<file path="src/rtl/keyed_seq_pkg.sv">
// ---------------------------------------------------------------------------
// keyed_seq_pkg
// Shared definitions for the key-locked sequence detector:
//   - state kind enum (idle / true progress / decoy duplicate)
//   - state_dbg encoding constants and width
//   - helper that extracts pattern symbol k from the packed pattern
// ---------------------------------------------------------------------------
package keyed_seq_pkg;

    localparam int STATE_DBG_W  = 6;
    localparam int IDLE_CODE    = 0;
    localparam int S_BASE       = 0;
    localparam int D_BASE       = 16;

    // Upper bounds for the generic pattern-symbol helper.
    localparam int MAX_SYM_W    = 32;
    localparam int MAX_PAT_BITS = 512;

    typedef enum logic [1:0] {
        ST_IDLE  = 2'd0,
        ST_TRUE  = 2'd1,
        ST_DECOY = 2'd2
    } state_kind_e;

    // Symbol k of a packed pattern; symbol 0 sits in the least-significant bits.
    function automatic logic [MAX_SYM_W-1:0] pattern_sym(
        input logic [MAX_PAT_BITS-1:0] pattern,
        input int unsigned             sym_w,
        input int unsigned             k
    );
        logic [MAX_SYM_W-1:0] mask;
        mask = (sym_w >= MAX_SYM_W) ? '1
                                    : ((MAX_SYM_W'(1) << sym_w) - MAX_SYM_W'(1));
        return MAX_SYM_W'(pattern >> (k * sym_w)) & mask;
    endfunction

    // Observable state code: IDLE=0, S_k=S_BASE+k, D_k=D_BASE+k.
    function automatic logic [STATE_DBG_W-1:0] encode_state(
        input state_kind_e kind,
        input int unsigned pos
    );
        case (kind)
            ST_TRUE:  return STATE_DBG_W'(S_BASE + pos);
            ST_DECOY: return STATE_DBG_W'(D_BASE + pos);
            default:  return STATE_DBG_W'(IDLE_CODE);
        endcase
    endfunction

endpackage

</file>
<file path="src/rtl/keyed_seq_detector_key_shift_loader.sv">
// ---------------------------------------------------------------------------
// key_shift_loader
// Serial key register. Bits arrive LSB first through a valid/ready handshake;
// once KEY_W bits are taken the loader stops accepting and reports the key as
// loaded. Only reset can clear it for a reload.
//   clk          in   rising-edge clock
//   rst          in   asynchronous active-low reset
//   key_bit_i    in   serial key data
//   key_valid_i  in   key_bit_i valid this cycle
//   key_ready_o  out  loader accepts key bits
//   key_loaded_o out  full key held
//   key_o        out  assembled key
// ---------------------------------------------------------------------------
module key_shift_loader #(
    parameter int KEY_W = 4
) (
    input  logic             clk,
    input  logic             rst,
    input  logic             key_bit_i,
    input  logic             key_valid_i,
    output logic             key_ready_o,
    output logic             key_loaded_o,
    output logic [KEY_W-1:0] key_o
);

    localparam int IDX_W = (KEY_W > 1) ? $clog2(KEY_W) : 1;

    logic [KEY_W-1:0] key_q;
    logic [IDX_W-1:0] idx_q;
    logic             loaded_q;
    logic             accept;

    assign accept = key_valid_i & ~loaded_q;

    // NOTE: state registers use non-blocking assignments so every flop samples
    // pre-edge values; blocking here would let later statements see new values.
    always_ff @(posedge clk or negedge rst) begin
        if (!rst) begin
            key_q    <= '0;
            idx_q    <= '0;
            loaded_q <= 1'b0;
        end else if (accept) begin
            key_q[idx_q] <= key_bit_i;
            if (idx_q == IDX_W'(KEY_W - 1)) begin
                loaded_q <= 1'b1;
            end else begin
                idx_q <= idx_q + IDX_W'(1);
            end
        end
    end

    assign key_ready_o  = ~loaded_q;
    assign key_loaded_o = loaded_q;
    assign key_o        = key_q;

endmodule

</file>
<file path="src/rtl/keyed_seq_detector.sv">
// ---------------------------------------------------------------------------
// keyed_seq_detector
// Key-locked sequence detector. With the correct key loaded it detects a
// PAT_LEN-symbol pattern, pulses match and counts matches. A wrong key bit at
// any step diverts traffic into decoy states that look identical from the
// outputs but never complete a match.
//   clk        in   rising-edge clock
//   rst        in   asynchronous active-low reset
//   key_bit    in   serial key data (LSB first)
//   key_valid  in   key_bit valid this cycle
//   key_ready  out  block accepts key bits
//   key_loaded out  full key held, detector armed
//   sym_in     in   input symbol
//   sym_valid  in   sym_in valid this cycle
//   match      out  one-cycle pulse after the completing symbol
//   match_cnt  out  saturating match count
//   state_dbg  out  encoded present state (verification only)
// ---------------------------------------------------------------------------
module keyed_seq_detector
    import keyed_seq_pkg::*;
#(
    parameter int                         SYM_W     = 4,
    parameter int                         PAT_LEN   = 4,
    parameter logic [PAT_LEN*SYM_W-1:0]   PATTERN   = 16'h3A5C,
    parameter int                         KEY_W     = PAT_LEN,
    parameter logic [KEY_W-1:0]           KEY_CONST = 4'b1011,
    parameter int                         CNT_W     = 8
) (
    input  logic                   clk,
    input  logic                   rst,
    input  logic                   key_bit,
    input  logic                   key_valid,
    output logic                   key_ready,
    output logic                   key_loaded,
    input  logic [SYM_W-1:0]       sym_in,
    input  logic                   sym_valid,
    output logic                   match,
    output logic [CNT_W-1:0]       match_cnt,
    output logic [STATE_DBG_W-1:0] state_dbg
);

    localparam int POS_W = $clog2(PAT_LEN);

    logic [KEY_W-1:0] key;
    state_kind_e      kind_q;
    logic [POS_W-1:0] pos_q;   // symbol index expected next (0 in IDLE)
    logic             match_q;
    logic [CNT_W-1:0] cnt_q;

    logic [SYM_W-1:0] exp_sym;
    logic [SYM_W-1:0] first_sym;
    logic             key_ok;
    logic             restart_ok;
    logic             last_pos;

    key_shift_loader #(.KEY_W(KEY_W)) u_loader (
        .clk          (clk),
        .rst          (rst),
        .key_bit_i    (key_bit),
        .key_valid_i  (key_valid),
        .key_ready_o  (key_ready),
        .key_loaded_o (key_loaded),
        .key_o        (key)
    );

    assign exp_sym    = SYM_W'(pattern_sym(MAX_PAT_BITS'(PATTERN), SYM_W, 32'(pos_q)));
    assign first_sym  = SYM_W'(pattern_sym(MAX_PAT_BITS'(PATTERN), SYM_W, 0));
    assign key_ok     = (key[pos_q] == KEY_CONST[pos_q]);
    assign restart_ok = (key[0] == KEY_CONST[0]);
    assign last_pos   = (pos_q == POS_W'(PAT_LEN - 1));

    // key_loaded gates the FSM; the load-completing cycle still sees it low,
    // so a symbol presented then is ignored.
    always_ff @(posedge clk or negedge rst) begin
        if (!rst) begin
            kind_q  <= ST_IDLE;
            pos_q   <= '0;
            match_q <= 1'b0;
            cnt_q   <= '0;
        end else begin
            match_q <= 1'b0;
            if (key_loaded && sym_valid) begin
                if (sym_in == exp_sym) begin
                    if (last_pos) begin
                        kind_q <= ST_IDLE;
                        pos_q  <= '0;
                        // Decoy paths and a wrong final key bit finish silently.
                        if (kind_q != ST_DECOY && key_ok) begin
                            match_q <= 1'b1;
                            if (cnt_q != '1) begin
                                cnt_q <= cnt_q + CNT_W'(1);
                            end
                        end
                    end else begin
                        pos_q  <= pos_q + POS_W'(1);
                        kind_q <= (kind_q != ST_DECOY && key_ok) ? ST_TRUE : ST_DECOY;
                    end
                end else if (kind_q != ST_IDLE && sym_in == first_sym) begin
                    // Mismatch that is itself a valid first symbol: restart at position 1.
                    pos_q  <= POS_W'(1);
                    kind_q <= restart_ok ? ST_TRUE : ST_DECOY;
                end else begin
                    kind_q <= ST_IDLE;
                    pos_q  <= '0;
                end
            end
        end
    end

    assign match     = match_q;
    assign match_cnt = cnt_q;
    assign state_dbg = encode_state(kind_q, 32'(pos_q));

endmodule

</file>
<file path="config.mk">
export PLATFORM = asap7
export DESIGN_NAME = keyed_seq_detector
export DESIGN_NICKNAME = d
export VERILOG_FILES = /design/src/rtl/keyed_seq_pkg.sv /design/src/rtl/keyed_seq_detector_key_shift_loader.sv /design/src/rtl/keyed_seq_detector.sv
export SDC_FILE = /design/constraint.sdc
export NUM_CORES = 1
export LEC_CHECK = 0
export ABC_AREA = 1
export BUFFER_PORTS_ARGS = -buffer_cell BUFx2_ASAP7_75t_R
export CORE_MARGIN = 1.5
export CORE_UTILIZATION = 50
export CORNER = BC
export CTS_BUF_LIST = BUFx2_ASAP7_75t_R BUFx4_ASAP7_75t_R BUFx8_ASAP7_75t_R
export CTS_CLUSTER_DIAMETER = 20
export DETAILED_ROUTE_END_ITERATION = 8
export HOLD_SLACK_MARGIN = 5.0
export PLACE_DENSITY = 0.77
export SYNTH_ARGS = -nofsm -noshare
export SYNTH_HDL_FRONTEND = slang
export SYNTH_SLANG_ARGS = --single-unit
</file>
<file path="constraint.sdc">
# times in ps, capacitances in fF
create_clock -name clk -period 335 [get_ports clk]
set_input_delay 33.5 -clock clk [delete_from_list [all_inputs] [get_ports clk]]
set_output_delay 33.5 -clock clk [all_outputs]
set_load 5 [all_outputs]
</file>
==> out/qor.json <==
{
  "fp.coreArea_um2": 39.91,
  "dp_hpwl_um": 305.1,
  "clk_path_buf_depth": 2,
  "antenna_violating_nets_post_route": 0,
  "initial_core_util_pct": 52.76,
  "drt_iter0_drc": 16,
  "timing_worst_setup_path_type": "reg -> reg",
  "m2_usage_pct": 11.20,
  "setup_total_negative_slack_ps": 0,
  "globalRoutem3Util_pct": 10.95,
  "routed_wirelength_normalized_by_instance_count_um": 1.498,
  "postCtsResizedCells": 0,
  "global_route.overflow_total": 0,
  "share_of_layout_cells_above_drive_strength_1_pct": 27.64,
  "grt_first_pass_wirelength_um": 617,
  "drv_slew": 0,
  "worstPathMaxFanout": 9,
  "floorplan.die_area_um2": 90.02,
  "leakage_nw": 11.87,
  "end_kind": "flop",
  "run_status": "complete, no violations",
  "sw_frac_of_total_pct": 50.39,
  "placement.io_buffers": 22,
  "intPower_w": 0.0002280,
  "crit_path_start": "pos_q[0]$_DFFE_PN0P_",
  "regToRegSetupSlack_ps": 115,
  "seq_area_frac_synth_pct": 36.01,
  "finalCoreUtilization_pct": 61.89,
  "cts_htree_levels": 1,
  "crit-reg2reg-launch": "pos_q[0]$_DFFE_PN0P_",
  "synth_area_um2": 21.05,
  "seqPwrFrac_pct": 36.3,
  "synth-warning-count": 1,
  "critPathArrivalTime_ps": 242,
  "placed_standard_cell_area_um2": 24.33,
  "hp-class": "in -> reg",
  "proportion_of_power_drawn_by_the_clock_network_pct": 9.5,
  "numClockSinks": 20,
  "clock-skew-final_ps": 3.270,
  "period_minus_slack_ps": 220.2,
  "netlist_instances": 157,
  "rr_worst_depth": 7,
  "final_setup_fails": 0,
  "synthTopCellsByArea": "DFFASRHQNx1_ASAP7_75t_R (36%), NOR2x1_ASAP7_75t_R (8.3%), AOI21x1_ASAP7_75t_R (5.5%)",
  "hold_violations": 0,
  "final_instance_area_um2": 24.70,
  "grt.busiest_layer": "M2",
  "cp-endpoint": "match_cnt[1]$_DFFE_PN0P_",
  "yosys.cell_types.count": 28,
  "slew_headroom_pct": 72.78,
  "die_width_um": 9.488,
  "dieHeight_um": 9.488,
  "placer_s_final_routability_congestion_estimate": 0.5086,
  "maximum_number_of_pins_on_one_net_before_global_route_repair": 21,
  "clk_root_buffer_cell": "BUFx2_ASAP7_75t_R",
  "tritoncts": "built",
  "via_count": 1384,
  "synthesis.area_per_instance_um2": 0.1341,
  "p_switching_w": 0.0002316,
  "first_global_vias": 1339,
  "peakVddDrop_uv": 4317,
  "timing_worst_slew_pin_value_ps": 87.11,
  "part_of_the_power_in_combinational_logic_pct": 54.3,
  "design.final.nets": 209,
  "pwr_density_cell_mw_per_mm2": 18610,
  "clk-insertion-delay-late_ps": 35,
  "post_layout_total_power_w": 0.0004596,
  "final.fill_count": 220,
  "ports_placed_on_the_boundary": 26,
  "global_route.usage.total_pct": 5.282,
  "synth.top_cell.area_share_pct": 36.01,
  "rsz0062_at_grt": "false",
  "timing.critical_path.required_ps": 357,
  "rr_endpoint": "match_cnt[1]$_DFFE_PN0P_",
  "cts_made_buffers": 3,
  "timing.max_cap.violations": 0,
  "grt_use_m4_pct": 2.235,
  "fmaxAchievable_mhz": 4541,
  "vias_per_cell": 5.649,
  "antenna_cells_inserted": 0,
  "yosysTopAreaCell": "DFFASRHQNx1_ASAP7_75t_R",
  "area_delta_synth_final_pct": 17.31,
  "start_kind": "flop",
  "post-route-drc-count": 0,
  "clk_pin_slew_ps": 27,
  "wirelength_um": 367,
  "min_period_over_period_pct": 65.73,
  "row_count": 23,
  "detailedRoute.firstPassIterationCount": 3,
  "synth_seq_cells": 20
}
## metal layers
layer / share of wire (%) / routed length (um) / up-vias
M7: 0 / 0 / -
M6: 0 / 0 / 0
M5: 2.7 / 10 / 0
M4: 9.8 / 36 / 14
M3: 52 / 190 / 64
M2: 35 / 130 / 756
M1: - / - / 550
## cell usage after synthesis, drive strengths merged
cell type	count
DFFASRHQN	20
BUF	6
NAND3	6
AOI21	10
AND4	1
XNOR2	1
OR4	1
INV	27
AOI22	3
OR2	2
AND2	4
NAND2	17
AO21	7
OAI21	9
OA21	3
AND3	5
TIELO	1
NOR2	24
NOR3	5
TIEHI	1
XOR2	4
## sequential cells by signal, indices dropped and copies added (netlist names)
register,cells
u_loader.key_loaded_o,1
match,1
u_loader.key_o,4
pos_q,2
kind_q,2
match_cnt,8
u_loader.idx_q,2
## power groups by stage
stage	clock, W	combinational [W]	sequential [W]
detailed placement	0	0.000250	0.000170
CTS	0.0000445	0.000251	0.000167
global placement	0	0.000246	0.000168
finish	0.0000435	0.000249	0.000167
global route	0.0000479	0.000261	0.000170
floorplan	0	0.000235	0.000152
## kinds of logic (layout without fill, tap and decap cells)
logic type	Yosys count	in the layout	share of synthesized area, %
other	2	23	0.4155
flip-flops	20	20	36.01
XOR/XNOR	5	5	3.809
buffers and inverters	33	54	9.003
AND/OR/NAND/NOR	65	65	33.80
AO/OA/AOI/OAI	32	32	16.97
## critical path, stage by stage (launching register included)
cell and delay, ps:
DFFASRHQNx1_ASAP7_75t_R 81, NAND3x1_ASAP7_75t_R 32, NAND2x2_ASAP7_75t_R 11, NAND2x2_ASAP7_75t_R 23, NOR2x2_ASAP7_75t_R 14, NAND2x2_ASAP7_75t_R 20
NOR3x1_ASAP7_75t_R 14, NOR2x1_ASAP7_75t_R 9
## metrics by stage
| stage | cells | hold slack (ps) | setup slack [ps] |
|---|---|---|---|
| 2_1_floorplan | 178 | 16.60 | 137.8 |
| 3_3_place_gp | 240 | 43.20 | 125.0 |
| 3_5_place_dp | 240 | 43.73 | 120.0 |
| 4_1_cts | 245 | 11.47 | 115.0 |
| 5_1_grt | 245 | 10.08 | 107.1 |
| 6_report | 245 | 11.90 | 114.8 |
## how the worst min path moves through the flow
stage | to | from | slack, ps | depth (start not counted)
6_report | u_loader.key_o[2]$_DFFE_PN0P_ | key_bit | 12 | 2
5_1_grt | u_loader.key_o[0]$_DFFE_PN0P_ | key_bit | 10 | 2
4_1_cts | u_loader.key_o[2]$_DFFE_PN0P_ | key_bit | 11 | 2
3_5_place_dp | u_loader.idx_q[1]$_DFFE_PN0P_ | rst | 44 | 1
3_3_place_gp | u_loader.idx_q[1]$_DFFE_PN0P_ | rst | 43 | 1
2_1_floorplan | kind_q[0]$_DFFE_PN0P_ | rst | 17 | 0
## layout by cell type (no fill, tap or decap), types with 5 or more instances in the layout
cell                      n
AND3x1_ASAP7_75t_R        5
AO21x1_ASAP7_75t_R        7
AOI21x1_ASAP7_75t_R      10
BUFx2_ASAP7_75t_R        26
DFFASRHQNx1_ASAP7_75t_R  20
INVx1_ASAP7_75t_R        22
NAND2x1_ASAP7_75t_R      13
NAND3x1_ASAP7_75t_R       6
NOR2x1_ASAP7_75t_R       20
OAI21x1_ASAP7_75t_R       9
TIEHIx1_ASAP7_75t_R      20
## final cells by class
cell class              instances  area [um2]  share of cell area (%)
multi-input cells             102       11.49                   46.52
flip-flops and latches         20       7.582                   30.70
repair buffers                 23       1.677                   6.789
well taps                      46       1.341                   5.431
inverters                      27       1.312                   5.313
tie cells                      23       1.006                   4.073
clock buffers                   3      0.2187                  0.8855
clock inverters                 1     0.07290                  0.2952
## timing repair
action | in CTS | in global routing
endpoints found under the hold margin | 14 | 0
setup buffers | 0 | 0
hold buffers | 1 | 0
No activity file was read; power rests on OpenSTA's default activity.
